This design was run with a modified .lib file in place of the original IHP SG13G2 PDK's. Gate delays, capacitances and power were changed (see the excerpt below), so these are not the results of the original IHP SG13G2. The PDK's .lef, .gds and wire RC files are unchanged.

--- config.mk ---
export PLATFORM = ihp-sg13g2
export DESIGN_NAME = minterm_scanner
export DESIGN_NICKNAME = d
export VERILOG_FILES = /design/src/rtl/minterm_scanner.sv
export SDC_FILE = /design/constraint.sdc
export NUM_CORES = 1
export LEC_CHECK = 0
export ABC_CLOCK_PERIOD_IN_PS = 2600
export BUFFER_PORTS_ARGS = -buffer_cell sg13g2_buf_2
export CORE_AREA = 20 20 83 86
export DETAILED_ROUTE_END_ITERATION = 8
export DIE_AREA = 0 0 103 106
export GPL_TIMING_DRIVEN = 0
export HOLD_SLACK_MARGIN = 0.06
export LIB_FILES = /design/modified/sg13g2_stdcell_typ_1p20V_25C.lib
export MAX_ROUTING_LAYER = Metal4
export PLACE_DENSITY = 0.84
export SYNTH_ARGS = -nofsm -noshare
export SYNTH_HDL_FRONTEND = slang
export SYNTH_SLANG_ARGS = --single-unit
--- constraint.sdc ---
create_clock -name clk -period 2.6 [get_ports clk]
set_input_delay 0.39 -clock clk [delete_from_list [all_inputs] [get_ports clk]]
set_output_delay 0.39 -clock clk [all_outputs]
set_load 0.02 [all_outputs]
--- src/rtl/minterm_scanner.sv ---
// Sequential truth-table reader: steps sel_out through every input combination of a
// small combinational function, samples f_in after a settle delay, and reports the minterm mask and count.
module minterm_scanner #(
  parameter int N_INPUTS = 3,
  parameter int SETTLE   = 1
) (
  input  logic                      clk,
  input  logic                      rst_n,
  input  logic                      start,
  input  logic                      f_in,
  output logic [N_INPUTS-1:0]       sel_out,
  output logic                      busy,
  output logic                      done,
  output logic [2**N_INPUTS-1:0]    minterm_mask,
  output logic [N_INPUTS:0]         minterm_count
);

  localparam int N_COMB = 2**N_INPUTS;

  localparam logic [1:0] ST_IDLE   = 2'd0;
  localparam logic [1:0] ST_DRIVE  = 2'd1;
  localparam logic [1:0] ST_SAMPLE = 2'd2;
  localparam logic [1:0] ST_DONE   = 2'd3;

  localparam logic [3:0]          SETTLE_VAL = 4'(SETTLE);
  localparam logic [N_INPUTS-1:0] SEL_LAST   = N_INPUTS'(N_COMB - 1);
  // With no settle time the DRIVE state is skipped entirely.
  localparam logic [1:0]          ST_ENTRY   = (SETTLE == 0) ? ST_SAMPLE : ST_DRIVE;

  logic [1:0]          state_reg, state_next;
  logic [3:0]          settle_reg, settle_next;
  logic [N_INPUTS-1:0] sel_reg, sel_next;
  logic [N_COMB-1:0]   mask_reg, mask_next;
  logic [N_INPUTS:0]   count_reg, count_next;

  logic accept;
  logic sampling;

  assign accept   = (state_reg == ST_IDLE) && start;
  assign sampling = (state_reg == ST_SAMPLE);

  always_comb begin
    state_next  = state_reg;
    settle_next = settle_reg;
    sel_next    = sel_reg;
    count_next  = count_reg;
    case (state_reg)
      ST_IDLE: begin
        if (start) begin
          state_next  = ST_ENTRY;
          settle_next = SETTLE_VAL;
          sel_next    = '0;
          count_next  = '0;
        end
      end
      ST_DRIVE: begin
        settle_next = settle_reg - 4'd1;
        if (settle_reg <= 4'd1) begin
          state_next = ST_SAMPLE;
        end
      end
      ST_SAMPLE: begin
        if (f_in) begin
          count_next = count_reg + 1'b1;
        end
        if (sel_reg == SEL_LAST) begin
          state_next = ST_DONE;
        end else begin
          sel_next    = sel_reg + 1'b1;
          settle_next = SETTLE_VAL;
          state_next  = ST_ENTRY;
        end
      end
      default: begin
        state_next = ST_IDLE;
      end
    endcase
  end

  // Each mask bit is cleared on acceptance and captures f_in only while its own index is driven.
  generate
    for (genvar gi = 0; gi < N_COMB; gi++) begin : g_mask
      assign mask_next[gi] = accept ? 1'b0 :
                             (sampling && (sel_reg == N_INPUTS'(gi))) ? f_in :
                             mask_reg[gi];
    end
  endgenerate

  always_ff @(posedge clk or negedge rst_n) begin
    if (!rst_n) begin
      state_reg  <= ST_IDLE;
      settle_reg <= '0;
      sel_reg    <= '0;
      mask_reg   <= '0;
      count_reg  <= '0;
    end else begin
      state_reg  <= state_next;
      settle_reg <= settle_next;
      sel_reg    <= sel_next;
      mask_reg   <= mask_next;
      count_reg  <= count_next;
    end
  end

  assign sel_out       = sel_reg;
  assign busy          = (state_reg == ST_DRIVE) || (state_reg == ST_SAMPLE);
  assign done          = (state_reg == ST_DONE);
  assign minterm_mask  = mask_reg;
  assign minterm_count = count_reg;

endmodule

--- ihp-sg13g2_excerpts/config.mk ---
# Some lines of ihp-sg13g2/config.mk
# A value set with ?= is a default, which the design's own settings replace.
export DONT_USE_CELLS += \
sg13g2_lgcp_1 \
sg13g2_sighold \
sg13g2_slgcp_1 \
sg13g2_dfrbp_2
export IO_PLACER_V ?= Metal2
export IO_PLACER_H ?= Metal3
export MIN_ROUTING_LAYER    ?= Metal2
export MAX_ROUTING_LAYER    ?= Metal5
--- ihp-sg13g2_excerpts/tech.lef ---
# Some lines of ihp-sg13g2/lef/sg13g2_tech.lef
LAYER Metal2
  TYPE ROUTING ;
  DIRECTION VERTICAL ;
  PITCH 0.48 ;
  WIDTH 0.20 ;
END Metal2
LAYER Metal3
  TYPE ROUTING ;
  DIRECTION HORIZONTAL ;
  PITCH 0.42 ;
  WIDTH 0.20 ;
END Metal3
LAYER Metal4
  TYPE ROUTING ;
  DIRECTION VERTICAL ;
  PITCH 0.48 ;
  WIDTH 0.20 ;
END Metal4
LAYER Metal5
  TYPE ROUTING ;
  DIRECTION HORIZONTAL ;
  PITCH 0.42 ;
  WIDTH 0.20 ;
END Metal5
# Some lines of ihp-sg13g2/lef/sg13g2_stdcell.lef
SITE CoreSite
  CLASS CORE ;
  SIZE 0.48 BY 3.78 ;
END CoreSite
--- ihp-sg13g2_excerpts/setRC.tcl ---
# Some lines of ihp-sg13g2/setRC.tcl
# kohm/um and pF/um, for estimates until the routed wires are extracted.
set_layer_rc -layer Metal2 -resistance 2.53519E-03 -capacitance 1.69121E-04
set_layer_rc -layer Metal3 -resistance 1.54329E-03 -capacitance 1.82832E-04
set_layer_rc -layer Metal4 -resistance 6.31424E-04 -capacitance 1.66454E-04
set_layer_rc -layer Metal5 -resistance 6.84051E-04 -capacitance 8.57431E-05
set_wire_rc -signal -resistance 2.07259E-03 -capacitance 1.73072E-04
set_wire_rc -clock -resistance 2.48603E-03 -capacitance 1.44812E-04
--- ihp-sg13g2_excerpts/modified/cells.lib ---
/* Modified .lib (not the original IHP SG13G2 values) */
/* An excerpt, not the whole library; the values are the modified ones that the flow read. It holds,
   for a selection of cell families, the type with the most total area after synthesis (run 1). Some
   cells of the worst setup path after synthesis (run 1) are included. Some of that path's arcs have
   their delay table, with only the index points near the path's slews and loads. The other tables
   are samples, cut to their first index points. Other cells, attributes and tables are omitted. */
/* /design/modified/sg13g2_stdcell_typ_1p20V_25C.lib (modified) */
library (sg13g2_stdcell_typ_1p20V_25C) {
  delay_model : table_lookup;
  capacitive_load_unit (1,pf);
  leakage_power_unit : "1pW";
  time_unit : "1ns";
  voltage_unit : "1V";
  nom_voltage : 1.2;
  power_lut_template (POWER_7x7ds1) {
    variable_1 : input_transition_time;
    variable_2 : total_output_net_capacitance;
  }
  lu_table_template (TIMING_DELAY_7x7ds1) {
    variable_1 : input_net_transition;
    variable_2 : total_output_net_capacitance;
  }
  power_lut_template (passive_POWER_7x1ds1) {
    variable_1 : input_transition_time;
  }
  cell (sg13g2_a21oi_1) {
    area : 9.072;
    cell_leakage_power : 219.796;
    pin (Y) {
      direction : "output";
      function : "!((A1*A2)+B1)";
      timing () {
        related_pin : "A1";
        timing_sense : negative_unate;
        timing_type : combinational;
        cell_rise (TIMING_DELAY_7x7ds1) {
          index_1 ("0.0186, 0.0966, 0.174");
          index_2 ("0.001, 0.0234, 0.039");
          values ( \
            "0.0534776, 0.203721, 0.306359", \
            "0.0828185, 0.240725, 0.343846", \
            "0.0988797, 0.271835, 0.376268" \
          );
        }
      }
      internal_power () {
        related_pin : "B1";
        rise_power (POWER_7x7ds1) {
          index_1 ("0.0186, 0.0966, 0.174");
          index_2 ("0.001, 0.0234");
          values ( \
            "0.00211659, 0.00253889", \
            "0.00206049, 0.00230401", \
            "0.00220583, 0.00223176" \
          );
        }
      }
    }
    pin (A1) {
      direction : "input";
      capacitance : 0.00295364;
    }
    pin (A2) {
      direction : "input";
      capacitance : 0.0029885;
    }
    pin (B1) {
      direction : "input";
      capacitance : 0.00282072;
    }
  }
  cell (sg13g2_and2_1) {
    area : 9.072;
    cell_leakage_power : 344.025;
    pin (X) {
      direction : "output";
      function : "(A*B)";
      timing () {
        related_pin : "A";
        timing_sense : positive_unate;
        timing_type : combinational;
        cell_rise (TIMING_DELAY_7x7ds1) {
          index_1 ("0.0186, 0.0966, 0.174");
          index_2 ("0.001, 0.0234");
          values ( \
            "0.0609937, 0.124275", \
            "0.0906082, 0.154785", \
            "0.110042, 0.174979" \
          );
        }
      }
    }
    pin (A) {
      direction : "input";
      capacitance : 0.0021866;
    }
    pin (B) {
      direction : "input";
      capacitance : 0.00218106;
    }
  }
  cell (sg13g2_buf_1) {
    area : 7.2576;
    pin (X) {
      direction : "output";
      function : "A";
      timing () {
        related_pin : "A";
        timing_sense : positive_unate;
        timing_type : combinational;
        cell_fall (TIMING_DELAY_7x7ds1) {
          index_1 ("0.0186, 0.0966");
          index_2 ("0.0234, 0.039");
          values ( \
            "0.119759, 0.158479", \
            "0.157771, 0.196564" \
          );
        }
      }
    }
    pin (A) {
      direction : "input";
      capacitance : 0.00194652;
    }
  }
  cell (sg13g2_buf_16) {
    area : 45.36;
    cell_leakage_power : 1870.28;
    pin (X) {
      direction : "output";
      function : "A";
      timing () {
        related_pin : "A";
        timing_sense : positive_unate;
        timing_type : combinational;
        cell_rise (TIMING_DELAY_7x7ds1) {
          index_1 ("0.0186, 0.0966, 0.174");
          index_2 ("0.001, 0.3744");
          values ( \
            "0.0621263, 0.144236", \
            "0.103907, 0.187341", \
            "0.131009, 0.216681" \
          );
        }
      }
    }
    pin (A) {
      direction : "input";
      capacitance : 0.0146629;
    }
  }
  cell (sg13g2_dfrbpq_1) {
    area : 48.9888;
    cell_leakage_power : 694.302;
    pin (Q) {
      direction : "output";
      function : "IQ";
      timing () {
        related_pin : "CLK";
        timing_sense : non_unate;
        timing_type : rising_edge;
        cell_rise (TIMING_DELAY_7x7ds1) {
          index_1 ("0.0186, 0.0966");
          index_2 ("0.001, 0.0234, 0.039");
          values ( \
            "0.131302, 0.186107, 0.222492", \
            "0.162862, 0.21815, 0.254633" \
          );
        }
      }
    }
    pin (CLK) {
      direction : "input";
      capacitance : 0.00216035;
      internal_power () {
        rise_power (passive_POWER_7x1ds1) {
          index_1 ("0.0186, 0.0966");
          values ( \
            "0.013698, 0.013219" \
          );
        }
      }
    }
    pin (D) {
      direction : "input";
      capacitance : 0.0011073;
    }
    pin (RESET_B) {
      direction : "input";
      capacitance : 0.00396759;
    }
    ff (IQ,IQN) {
      clear : "RESET_B'";
      clocked_on : "CLK";
      next_state : "D";
    }
  }
  cell (sg13g2_inv_1) {
    area : 5.4432;
    cell_leakage_power : 127.266;
    pin (Y) {
      direction : "output";
      function : "!(A)";
      timing () {
        related_pin : "A";
        timing_sense : negative_unate;
        timing_type : combinational;
        cell_fall (TIMING_DELAY_7x7ds1) {
          index_1 ("0.0186, 0.0966");
          index_2 ("0.001, 0.0234, 0.039");
          values ( \
            "0.0180943, 0.0656549, 0.0970133", \
            "0.0361126, 0.107244, 0.141489" \
          );
        }
      }
    }
    pin (A) {
      direction : "input";
      capacitance : 0.00298215;
    }
  }
  cell (sg13g2_mux2_1) {
    area : 18.144;
    cell_leakage_power : 376.899;
    pin (X) {
      direction : "output";
      function : "(!S*A0)+(S*A1)";
      timing () {
        related_pin : "A0";
        timing_sense : positive_unate;
        timing_type : combinational;
        cell_rise (TIMING_DELAY_7x7ds1) {
          index_1 ("0.0186, 0.0966");
          index_2 ("0.001, 0.0234");
          values ( \
            "0.0653205, 0.123709", \
            "0.0946831, 0.153347" \
          );
        }
      }
    }
    pin (A0) {
      direction : "input";
      capacitance : 0.0030308;
    }
    pin (A1) {
      direction : "input";
      capacitance : 0.00314422;
    }
    pin (S) {
      direction : "input";
      capacitance : 0.00550484;
    }
  }
  cell (sg13g2_nand2b_1) {
    area : 9.072;
    cell_leakage_power : 315.114;
    pin (Y) {
      direction : "output";
      function : "!(!A_N*B)";
      timing () {
        related_pin : "A_N";
        timing_sense : positive_unate;
        timing_type : combinational;
        cell_rise (TIMING_DELAY_7x7ds1) {
          index_1 ("0.0186, 0.0966");
          index_2 ("0.001, 0.0234");
          values ( \
            "0.051569, 0.116387", \
            "0.0845867, 0.14997" \
          );
        }
      }
    }
    pin (A_N) {
      direction : "input";
      capacitance : 0.00179374;
    }
    pin (B) {
      direction : "input";
      capacitance : 0.0024203;
    }
  }
  cell (sg13g2_nor2_1) {
    area : 7.2576;
    pin (Y) {
      direction : "output";
      function : "!(A+B)";
      timing () {
        related_pin : "B";
        timing_sense : negative_unate;
        timing_type : combinational;
        cell_rise (TIMING_DELAY_7x7ds1) {
          index_1 ("0.0186, 0.0966, 0.174, 0.3294");
          index_2 ("0.001, 0.0234, 0.039");
          values ( \
            "0.0542289, 0.256863, 0.394705", \
            "0.089227, 0.310878, 0.448873", \
            "0.108132, 0.361767, 0.501731", \
            "0.133931, 0.451145, 0.60558" \
          );
        }
      }
    }
    pin (A) {
      direction : "input";
      capacitance : 0.00285824;
    }
    pin (B) {
      direction : "input";
      capacitance : 0.00274392;
    }
  }
  cell (sg13g2_nor2b_1) {
    area : 9.072;
    cell_leakage_power : 250.095;
    pin (Y) {
      direction : "output";
      function : "!(A+!B_N)";
    }
    pin (A) {
      direction : "input";
      capacitance : 0.00274807;
    }
    pin (B_N) {
      direction : "input";
      capacitance : 0.00212997;
    }
  }
  cell (sg13g2_o21ai_1) {
    area : 9.072;
    cell_leakage_power : 222.886;
    pin (Y) {
      direction : "output";
      function : "!((A1+A2)*B1)";
      timing () {
        related_pin : "A1";
        timing_sense : negative_unate;
        timing_type : combinational;
        cell_rise (TIMING_DELAY_7x7ds1) {
          index_1 ("0.0186, 0.0966, 0.174");
          index_2 ("0.001, 0.0234, 0.039");
          values ( \
            "0.0815466, 0.272825, 0.4038", \
            "0.116325, 0.312359, 0.44368", \
            "0.138938, 0.346193, 0.477995" \
          );
        }
      }
      internal_power () {
        related_pin : "B1";
        rise_power (POWER_7x7ds1) {
          index_1 ("0.0186, 0.0966, 0.174");
          index_2 ("0.001, 0.0234, 0.039");
          values ( \
            "0.00160531, 0.00209212, 0.00208489", \
            "0.00145993, 0.00186839, 0.00190533", \
            "0.00160048, 0.00173127, 0.00186052" \
          );
        }
      }
    }
    pin (A1) {
      direction : "input";
      capacitance : 0.0028321;
    }
    pin (A2) {
      direction : "input";
      capacitance : 0.0028061;
    }
    pin (B1) {
      direction : "input";
      capacitance : 0.00269609;
    }
  }
  cell (sg13g2_or3_1) {
    area : 12.7008;
    cell_leakage_power : 273.108;
    pin (X) {
      direction : "output";
      function : "(A+B+C)";
      timing () {
        related_pin : "A";
        timing_sense : positive_unate;
        timing_type : combinational;
        cell_rise (TIMING_DELAY_7x7ds1) {
          index_1 ("0.0186, 0.0966, 0.174");
          index_2 ("0.001, 0.0234, 0.039");
          values ( \
            "0.0948979, 0.19433, 0.258583", \
            "0.155, 0.255011, 0.319206", \
            "0.195861, 0.297478, 0.361617" \
          );
        }
      }
    }
    pin (A) {
      direction : "input";
      capacitance : 0.00262017;
    }
    pin (B) {
      direction : "input";
      capacitance : 0.00255291;
    }
    pin (C) {
      direction : "input";
      capacitance : 0.00242711;
    }
  }
  cell (sg13g2_xor2_1) {
    area : 14.5152;
    cell_leakage_power : 349.304;
    pin (X) {
      direction : "output";
      function : "(A^B)";
      timing () {
        related_pin : "A";
        timing_sense : non_unate;
        timing_type : combinational;
        cell_rise (TIMING_DELAY_7x7ds1) {
          index_1 ("0.0186, 0.0966, 0.174");
          index_2 ("0.001, 0.0234");
          values ( \
            "0.0745823, 0.242147", \
            "0.110921, 0.284184", \
            "0.13316, 0.31957" \
          );
        }
      }
    }
    pin (A) {
      direction : "input";
      capacitance : 0.00637725;
    }
    pin (B) {
      direction : "input";
      capacitance : 0.00570053;
    }
  }
}
(results with the modified .lib)
# [Word-level counts from Yosys, hierarchy flattened]
# Cells that the tools add are included.
[word_totals] regBits=21 latchBits=0 ram_bits=0 romBits=0 in_bits=4 out_inout_bits=17 memories=0
[classes] add_sub_neg=3 n_mul=0 div=0 magnitude_cmp=1 eq_ne=14 shift=0 n_mux=29 bitwise_logic=0 n_reduce_logical=26
[ops] operator="nonzero test 2 bit" n=9
[ops] operator="2-to-1 mux 1 bit" n=16
[ops] operator="2-to-1 mux 4 bit" n=4
[ops] operator="== test 3 bit, second input constant" n=4
[ops] operator="case mux 4 bit (3 select lines)" n=1
[ops] operator="logical AND 1 bit" n=9
[ops] operator="AND reduction 3 bit" n=3
[ops] operator="!= test 2 bit, second input constant" n=4
[ops] operator="case mux 4 bit (2 select lines)" n=1
[ops] operator="== test 3 x 2 -> 1 bit, second input constant" n=2
[ops] operator="2-to-1 mux 2 bit" n=3
[ops] operator="2-to-1 mux 3 bit" n=2
[ops] operator="case mux 2 bit (3 select lines)" n=1
[ops] operator="case mux 3 bit (2 select lines)" n=1
[ops] operator="adder 4 x 1 -> 4 bit, second input constant" n=1
[ops] operator="== test 2 bit, second input constant" n=2
[ops] operator="<= comparator 4 x 1 -> 1 bit, second input constant" n=1
[ops] operator="subtractor 4 x 1 -> 4 bit, second input constant" n=1
[ops] operator="adder 3 x 1 -> 3 bit, second input constant" n=1
[ops] operator="== test 3 x 1 -> 1 bit, second input constant" n=1
[ops] operator="logical NOT 3 bit" n=1
[ops] operator="nonzero test 3 bit" n=1
[ops] operator="== test 2 x 1 -> 1 bit, second input constant" n=1
[ops] operator="logical NOT 2 bit" n=1
[ops] operator="2 further kinds" n=2

# [Logic depth before layout (Yosys ltp)]
# Gate-level depths: netlist (run 1).
[logic_depth] depth_word=4 depth_mapped=5 depth_no_buf=3

# [Least setup slack after synthesis (run 1)]
# OpenSTA, ideal clock, no wires.
[synth_path] path_kind="register to output" from="register state_reg[1]" to="output done" t_arrival_ns=0.712 t_required_ns=2.210 slack_ns=1.498 path_stages_with_launch=5 path_buffers=2 path_cell_list="dfrbpq_1 -> buf_16 -> inv_1 -> buf_1 -> nor2_1"
[synth_between] elab_chain_len=1
[synth_rtl] item="start, declared" line_no="30" rtl="logic [1:0] state_reg, state_next;"
[synth_rtl] item="start signal, assigned" line_no="97" rtl="state_reg <= state_next;"
[synth_rtl] item="== test 2 bit" line_no="107" rtl="assign done = (state_reg == ST_DONE);"
[synth_rtl] item="end, declared" line_no="13" rtl="output logic done,"
# Every way passes these cells.

# [Worst setup path after layout (run 1)]
# Same ends and word-level chain as after synthesis.

# [Use of the excerpt's cells after synthesis (run 1)]
[synth_cell_usage] cell_type="dfrbpq_1" n=21 area_um2=1028.8
[synth_cell_usage] cell_type="a21oi_1" n=18 area_um2=163.3
[synth_cell_usage] cell_type="o21ai_1" n=16 area_um2=145.2
[synth_cell_usage] cell_type="mux2_1" n=6 area_um2=108.9
[synth_cell_usage] cell_type="nor2b_1" n=8 area_um2=72.6
[synth_cell_usage] cell_type="inv_1" n=13 area_um2=70.8
[synth_cell_usage] cell_type="nand2b_1" n=6 area_um2=54.4
[synth_cell_usage] cell_type="or3_1" n=4 area_um2=50.8
[synth_cell_usage] cell_type="buf_16" n=1 area_um2=45.4
[synth_cell_usage] cell_type="nor2_1" n=5 area_um2=36.3
[synth_cell_usage] cell_type="and2_1" n=3 area_um2=27.2
[synth_cell_usage] cell_type="buf_1" n=2 area_um2=14.5
[synth_cell_usage] cell_type="xor2_1" n=1 area_um2=14.5
[synth_cell_usage] cell_type="types not in the excerpt (17)" n=38 area_um2=442.6
[synth_cell_usage] cell_type="total" n=142 area_um2=2275.1

# [Cell delays on the worst setup path before layout (run 1)]
# OpenSTA, ideal clock, no wires.
[synth_launch] path_kind="register to output" launch_clk_at_ns=0.0000
[synth_path_arcs] cell_type="dfrbpq_1" arc="CLK to Q" edge_in_out="rise to rise" in_slew_ns=0.0000 fanout=1 load_pF=0.0149 cell_delay_ns=0.1577
[synth_path_arcs] cell_type="buf_16" arc="A to X" edge_in_out="rise to rise" in_slew_ns=0.0592 fanout=9 load_pF=0.0340 cell_delay_ns=0.0912
[synth_path_arcs] cell_type="inv_1" arc="A to Y" edge_in_out="rise to fall" in_slew_ns=0.0270 fanout=4 load_pF=0.0109 cell_delay_ns=0.0421
[synth_path_arcs] cell_type="buf_1" arc="A to X" edge_in_out="fall to fall" in_slew_ns=0.0368 fanout=10 load_pF=0.0279 cell_delay_ns=0.1398
[synth_path_arcs] cell_type="nor2_1" arc="B to Y" edge_in_out="fall to rise" in_slew_ns=0.1036 fanout=1 load_pF=0.0200 cell_delay_ns=0.2814
[synth_path_end] t_arrival_ns=0.7122 t_required_ns=2.2100 slack_ns=1.4978

(results with the modified .lib)
==> results of run 1 <==
## cells by family (layout without fill, tap and decap cells)
logic type	after synthesis	count (layout)	share of synthesized area (%)
AOI/OAI and AO/OA	40	40	16.58
buffers and inverters	23	65	9.411
muxes	7	7	5.662
xor gates and xnor gates	1	1	0.6380
and+or+nand+nor	50	50	22.49
DFF	21	21	45.22
## critical path, cell delays in order, from the launching register on
cell and delay, ns:
sg13g2_dfrbpq_1 0.19, sg13g2_buf_16 0.09, sg13g2_buf_1 0.20, sg13g2_inv_1 0.12, sg13g2_buf_1 0.13, sg13g2_buf_1 0.17
sg13g2_nor2_1 0.12, sg13g2_buf_2 0.14
## routing by layer
metal   GRT usage, %  wire length (um)  share of wire [%]
Metal2         16.64              2327                 55
Metal3         7.801              1651                 39
Metal4             0               234                5.6
Metal5             -                 0                  0
## report_power, final
group	internal, W	switching (W)	total [W]
sequential	0.000687	0.0000517	0.000739
combinational	0.000237	0.000237	0.000473
clock	0.0000564	0.0000643	0.000121
total	0.000980	0.000353	0.00133
## final timing paths
check | start | endpoint | slack [ns] | cells past startpoint
min reg2reg | sel_out[1] | sel_out[1] | 0.28 | 2
min in group asynchronous | rst_n | state_reg[1] | 0.47 | 2
max in group asynchronous | rst_n | settle_reg[0] | 1.84 | 3
max reg2reg | state_reg[1] | minterm_mask[3] | 1.16 | 7
max | state_reg[1] | done | 0.85 | 7
min | sel_out[1] | sel_out[1] | 0.28 | 2
## placed cells by master, fill, tap and decap left out, types with 2 or more instances in the layout
master	synthesis	final
sg13g2_or3_1	4	4
sg13g2_nand4_1	2	2
sg13g2_inv_1	13	13
sg13g2_nand2b_1	6	6
sg13g2_a22oi_1	4	4
sg13g2_buf_2	5	32
sg13g2_or2_1	2	2
sg13g2_nor4_2	2	2
sg13g2_nand2_1	4	4
sg13g2_nor3_1	7	7
sg13g2_nor2_1	5	5
sg13g2_buf_1	2	17
sg13g2_or3_2	2	2
sg13g2_mux2_1	6	6
sg13g2_nor2b_1	8	8
sg13g2_dfrbpq_1	21	21
sg13g2_o21ai_1	16	16
sg13g2_a21o_1	2	2
sg13g2_and2_1	3	3
sg13g2_a21oi_1	18	18
## final cells by class
type / instances / share of cell area (%)
Clock buffer: 8 / 2.761
Inverter: 13 / 2.692
Multi-Input combinational cell: 98 / 39.27
Timing Repair Buffer: 34 / 10.70
Sequential cell: 21 / 39.13
Buffer: 10 / 5.452
## stage by stage
step / utilization (%) / total power [W] / std cells / setup slack (ns)
floorplan: - / 0.001082 / 142 / 1.498
detailed placement: 67.74 / 0.001225 / 176 / 1.097
finish: 69.66 / 0.001333 / 184 / 0.8515
global route: 69.66 / 0.001401 / 184 / 0.6386
global placement: 64.86 / 0.001183 / 161 / 1.408
CTS: 69.66 / 0.001338 / 184 / 0.8337
==> out/qor.csv, run 1 <==
stage;metric;value;unit
run_status;outcome;finished clean;
layout;final_net_count;187;
drt;post_route_drc_violation_count;0;
die;pin_count;21;
global_route;grt_remaining_overflow;0;
clock_network;num_cts_buffers;5;
yosys;synth_cell_type_count;30;
power;power_density;507.0;nW/um^2
timing;tcrit_tclk_final;67.25;%
power;leakagePower;143.9;nW
layout;area.growth.synth_to_final;15.55;%
layout;area_used_by_multi_input_combinational_logic;1032;um^2
yosys;postSynthNetCount;146;
drt;routedWlPerCell;22.90;um
layout;max_reg_flops;8;
layout;sequential_cell_area;1029;um^2
yosys;synthesis.area;2275;um^2
layout;fraction_of_layout_instances_using_a_drive_strength_above_1;22.83;%
yosys;yosys_warnings;1;
layout;nFillCells;189;
die;start_util;60.29;%
clock_network;clk_pin_slew;0.08;ns
die;fp.dieArea;10920;um^2
drt;totalWireLength;4214;um
clock_network;cts_setup_buffers;0;
flow_run;drv_cap;0;
timing;rsz0062_at_grt;no;
yosys;synth_most_common_cell;sg13g2_dfrbpq_1;
clock_network;cts-root-buf;sg13g2_buf_2;
layout;antenna_cells;0;
die;chip_height;106;um
setup_path;crit_type;flop to primary output;
clock_network;clock_sink_count;21;
global_route;grt_start_max_net_pins;9;
yosys;synth.avg_cell_area;16.02;um^2
die;well_tap_count;0;
timing;fin_setup_tns;0;ns
timing;hold_slack;0.2842;ns
timing;finalMaxSlewViolations;0;
timing;hold_viol;0;
timing;worst-slew-pin-transition;0.2722;ns
drt;drt-pass1-iter-count;4;
yosys;yosys_most_used_dff;sg13g2_dfrbpq_1;
timing;finalWorstPathRequiredPeriod;1.749;ns
setup_path;kind_of_end_point_of_the_critical_path;primary output;
yosys;seq_cells_post_synth;21;
clock_network;cts_max_level;2;
global_route;number_of_antenna_violations_at_the_first_check_in_global_routing;0;
setup_path;critical_path_peak_fanout;8;
yosys;netlist.top_cell.by_area;sg13g2_dfrbpq_1;
clock_network;number_of_gates_resized_after_cts;0;
layout;postLayoutCellArea;2629;um^2
drt;drt-vias-per-instance;6.049;
global_route;globalRouteTotalUtil;8.108;%
yosys;synth.area.top_cells;sg13g2_dfrbpq_1, sg13g2_a21oi_1, sg13g2_o21ai_1;
yosys;synth_top_cells_by_count;sg13g2_dfrbpq_1, sg13g2_a21oi_1, sg13g2_o21ai_1, sg13g2_inv_1, sg13g2_nor2b_1;
placement;gpl.final_weighted_congestion;0.6020;
timing;number_of_max_fanout_violations_in_the_final_report;0;
setup_path;required_arrival_time_at_the_worst_endpoint;2.21;ns
placement;dpl_cell_area;2556;um^2
timing;timing.fmax;571.9;MHz
timing;timing.max_slew.rel_slack;89.14;%
setup_path;startpoint_type;flop;
clock_network;clock_tree.buffer_depth;2;
drt;ant_nets;0;
yosys;instance_count_of_the_mapped_netlist;142;
clock_network;worstSkewPairLatency;0.23;ns
min_path;worstHoldPathType;flop to flop;
die;core_area;3774;um^2
placement;hpwlAfterDp;3348;um
drt;drt_first_iter_violations;105;
drt;total_via_count_after_detailed_routing;1113;
global_route;grt_pass1_wl;6840;um
yosys;ys_seq_area_share;45.22;%
timing;setup_viol_count_final;0;
setup_path;arrival_worst_endpoint;1.36;ns
power;worst_ir_drop_vdd;0.003184;V
clock_network;cts_hold_buffers;0;
placement;port_buffer_cells;19;
die;die_width;103;um
timing;finClkSkew;0.02292;ns
die;rows;16;
global_route;vias_in_the_first_global_route;1099;
yosys;yosysTopAreaCellShare;45.22;%
clock_network;clock_tree_from_tritoncts;done;
Note: power is estimated with default switching activity, not from simulation.
==> run 2: changes to the inputs <==
- ABC_CLOCK_PERIOD_IN_PS: 2600 -> 1500
- CORE_AREA: 20 20 83 86 -> unset
- CORE_MARGIN: unset -> 20
- CORE_UTILIZATION: unset -> 51
- DIE_AREA: 0 0 103 106 -> unset
- PLACE_DENSITY: 0.84 -> 0.78
- clock period: 2.6 -> 1.5 ns (I/O delays scaled with it)
(results with the modified .lib)
==> run 2 against run 1 <==
Global-route usage decreased by 0.17 points. Sequential share of layout area decreased by 0.29 points. Wire length increased by 3.3%. Worst hold slack got worse by 0.084 ns. Die area increased by 4.5%. Non-clock buffer count unchanged. Clock power increased by 75%. Largest cell class unchanged. Clock-buffer cell count unchanged. Sequential power increased by 73%. Clock skew decreased by 0.0076 ns. Largest power group unchanged.
==> out/qor.csv, run 2 (synthesized netlist as in run 1, its figures left out) <==
stage;metric;value;unit;change
setup_path;crit_type;flop to primary output;;unchanged
layout;antenna_cells;0;;unchanged
die;rows;16;;unchanged
global_route;grt_start_max_net_pins;9;;unchanged
die;fp.dieArea;11400;um^2;was 10920 um^2
power;worst_ir_drop_vdd;0.004664;V;was 0.003184 V
setup_path;worst_r2r_path_depth;7;;unchanged
global_route;global_route.usage.metal3;8.094;%;was 7.801%
drt;drt-vias-per-instance;6.179;;was 6.049
layout;final_net_count;187;;unchanged
global_route;number_of_antenna_violations_at_the_first_check_in_global_routing;0;;unchanged
setup_path;arrival_worst_endpoint;1.18;ns;was 1.36 ns
die;die_width;106.8;um;was 103 um
placement;hpwlAfterDp;3354;um;was 3348 um
layout;final_util;66.12;%;was 69.66%
drt;drt-pass1-iter-count;6;;was 4
flow_run;drv_cap;0;;unchanged
setup_path;required_arrival_time_at_the_worst_endpoint;1.27;ns;was 2.21 ns
die;well_tap_count;0;;unchanged
timing;timing.fmax;713.4;MHz;
timing;finClkSkew;0.01535;ns;was 0.02292 ns
global_route;grtUsagemetal2;15.67;%;was 16.64%
clock_network;cts_max_level;2;;unchanged
drt;ant_nets;0;;unchanged
clock_network;clock_sink_count;21;;unchanged
timing;timing.max_slew.rel_slack;89.69;%;was 89.14%
clock_network;clk_pin_slew;0.07;ns;was 0.08 ns
placement;dpl_cell_area;2556;um^2;unchanged
setup_path;critical_path_peak_fanout;8;;unchanged
layout;max_reg_flops;8;;unchanged
power;power;0.002345;W;was 0.001333 W
setup_path;cp-endpoint;done;;unchanged
power;leakagePower;169.2;nW;was 143.9 nW
power;seq_power_share;54.7;%;was 55.4%
power;clkPwrFrac;9.0;%;was 9.1%
clock_network;clock_tree_from_tritoncts;done;;unchanged
drt;routedWlPerCell;23.65;um;was 22.90 um
setup_path;worst_r2r_endpoint;minterm_mask[1];;was minterm_mask[3]
layout;leading_cell_types_in_the_layout_fill_and_taps_excluded;sg13g2_buf_2, sg13g2_dfrbpq_1, sg13g2_a21oi_1;;unchanged
die;start_util;56.79;%;was 60.29%
timing;fin_setup_tns;0;ns;unchanged
setup_path;startpoint_type;flop;;unchanged
global_route;vias_in_the_first_global_route;1166;;was 1099
timing;hold_viol;0;;unchanged
global_route;grt_remaining_overflow;0;;unchanged
setup_path;timing.critical_path.from;state_reg[1];;unchanged
min_path;worstHoldPathType;input port to flop;;was flop to flop
global_route;use_metal4;0;%;unchanged
drt;drt_first_iter_violations;119;;was 105
die;pin_count;21;;unchanged
power;net-switching-power;0.0006252;W;was 0.0003526 W
global_route;top_usage_layer;Metal2;;unchanged
drt;totalWireLength;4352;um;was 4214 um
layout;postLayoutCellArea;2649;um^2;was 2629 um^2
die;core_area;4006;um^2;was 3774 um^2
timing;finalMaxSlewViolations;0;;unchanged
placement;gpl.final_weighted_congestion;0.5805;;was 0.6020
drt;post_route_drc_violation_count;0;;unchanged
timing;finalWorstPathRequiredPeriod;1.402;ns;
layout;fraction_of_layout_instances_using_a_drive_strength_above_1;25.54;%;was 22.83%
power;combinationalPowerShare;36.2;%;was 35.5%
power;intPower;0.001719;W;was 0.0009802 W
timing;setup_viol_count_final;0;;unchanged
layout;area.growth.synth_to_final;16.43;%;was 15.55%
setup_path;kind_of_end_point_of_the_critical_path;primary output;;unchanged
power;power_density;885.0;nW/um^2;was 507.0 nW/um^2
global_route;grt_pass1_wl;7070;um;was 6840 um
placement;port_buffer_cells;19;;unchanged
timing;rsz0062_at_grt;no;;unchanged
timing;number_of_max_fanout_violations_in_the_final_report;0;;unchanged
layout;mostFrequentLayoutCell;sg13g2_buf_2;;unchanged
clock_network;num_cts_buffers;5;;unchanged
clock_network;cts-root-buf;sg13g2_buf_2;;unchanged
global_route;globalRouteTotalUtil;7.939;%;was 8.108%
drt;total_via_count_after_detailed_routing;1137;;was 1113
clock_network;clock_tree.buffer_depth;2;;unchanged
timing;tcrit_tclk_final;93.44;%;
setup_path;r2r_start;state_reg[1];;unchanged
die;chip_height;106.8;um;was 106 um
run_status;outcome;finished clean;;unchanged
clock_network;worstSkewPairLatency;0.22;ns;was 0.23 ns
setup_path;internal_reg_to_reg_setup_slack;0.22;ns;was 1.16 ns
power;switching_share;26.67;%;was 26.45%
timing;worst-slew-pin-transition;0.2585;ns;was 0.2722 ns
==> run 2: changes by cell type in the layout (fill, tap and decap cells not counted) <==
cell / change
sg13g2_buf_2: +3
sg13g2_buf_4: +2
sg13g2_buf_1: -5
==> run 2: what timing repair did <==
| action | in CTS | in global routing |
|---|---|---|
| hold buffers | 0 | 0 |
| setup buffers | 0 | 0 |
| pin swaps | 0 | 0 |
| cloned | 0 | 0 |
| endpoints found under the setup margin | 3 | 3 |
| hold endpoints to repair | 0 | 0 |
| resized for setup | 3 | 4 |
==> run 2: critical path, stage by stage, from the launching register on <==
cell and delay [ns]:
sg13g2_dfrbpq_1 0.19, sg13g2_buf_16 0.09, sg13g2_buf_4 0.12, sg13g2_inv_1 0.07
sg13g2_buf_1 0.11, sg13g2_buf_2 0.14, sg13g2_nor2_1 0.11, sg13g2_buf_2 0.14
==> run 2: final cells by class <==
| cell class | instances | area (um^2) |
|---|---|---|
| repair buffers | 34 | 301.2 |
| inverters | 13 | 70.76 |
| flip-flops and latches | 21 | 1029 |
| multi-input cells | 98 | 1032 |
| fillers | 212 | 1357 |
| plain buffers | 10 | 143.3 |
| clock buffers | 8 | 72.58 |
==> run 2: stage by stage <==
step	hold slack [ns]	std cells	setup WS, ns
finish	0.1999	184	0.09835
global route	0.1636	184	0.003138
CTS	0.1831	184	0.01204
detailed placement	0.2774	176	0.01431
global placement	0.2742	161	0.4640
floorplan	0.2958	142	0.5628
==> run 2: per-layer routing <==
metal	share of wire, %	routed length (um)
Metal3	41	1776
Metal4	1.9	83
Metal5	0	0
Metal2	57	2492
==> run 2: worst min-delay path by stage <==
| stage | start | to | slack (ns) | cells past startpoint |
|---|---|---|---|---|
| 6_report | f_in | minterm_mask[0] | 0.20 | 2 |
| 5_1_grt | f_in | minterm_mask[0] | 0.16 | 2 |
| 4_1_cts | f_in | minterm_mask[0] | 0.18 | 2 |
| 3_5_place_dp | minterm_mask[4] | minterm_mask[4] | 0.28 | 2 |
| 3_3_place_gp | minterm_mask[6] | minterm_mask[6] | 0.27 | 2 |
| 2_1_floorplan | settle_reg[0] | settle_reg[0] | 0.30 | 2 |
==> run 2: power by group through the flow <==
stage	combinational, W	clock, W	sequential [W]
floorplan	0.000540	0	0.00134
global placement	0.000750	0	0.00131
detailed placement	0.000827	0	0.00130
CTS	0.000837	0.000217	0.00128
global route	0.000933	0.000243	0.00129
finish	0.000850	0.000212	0.00128
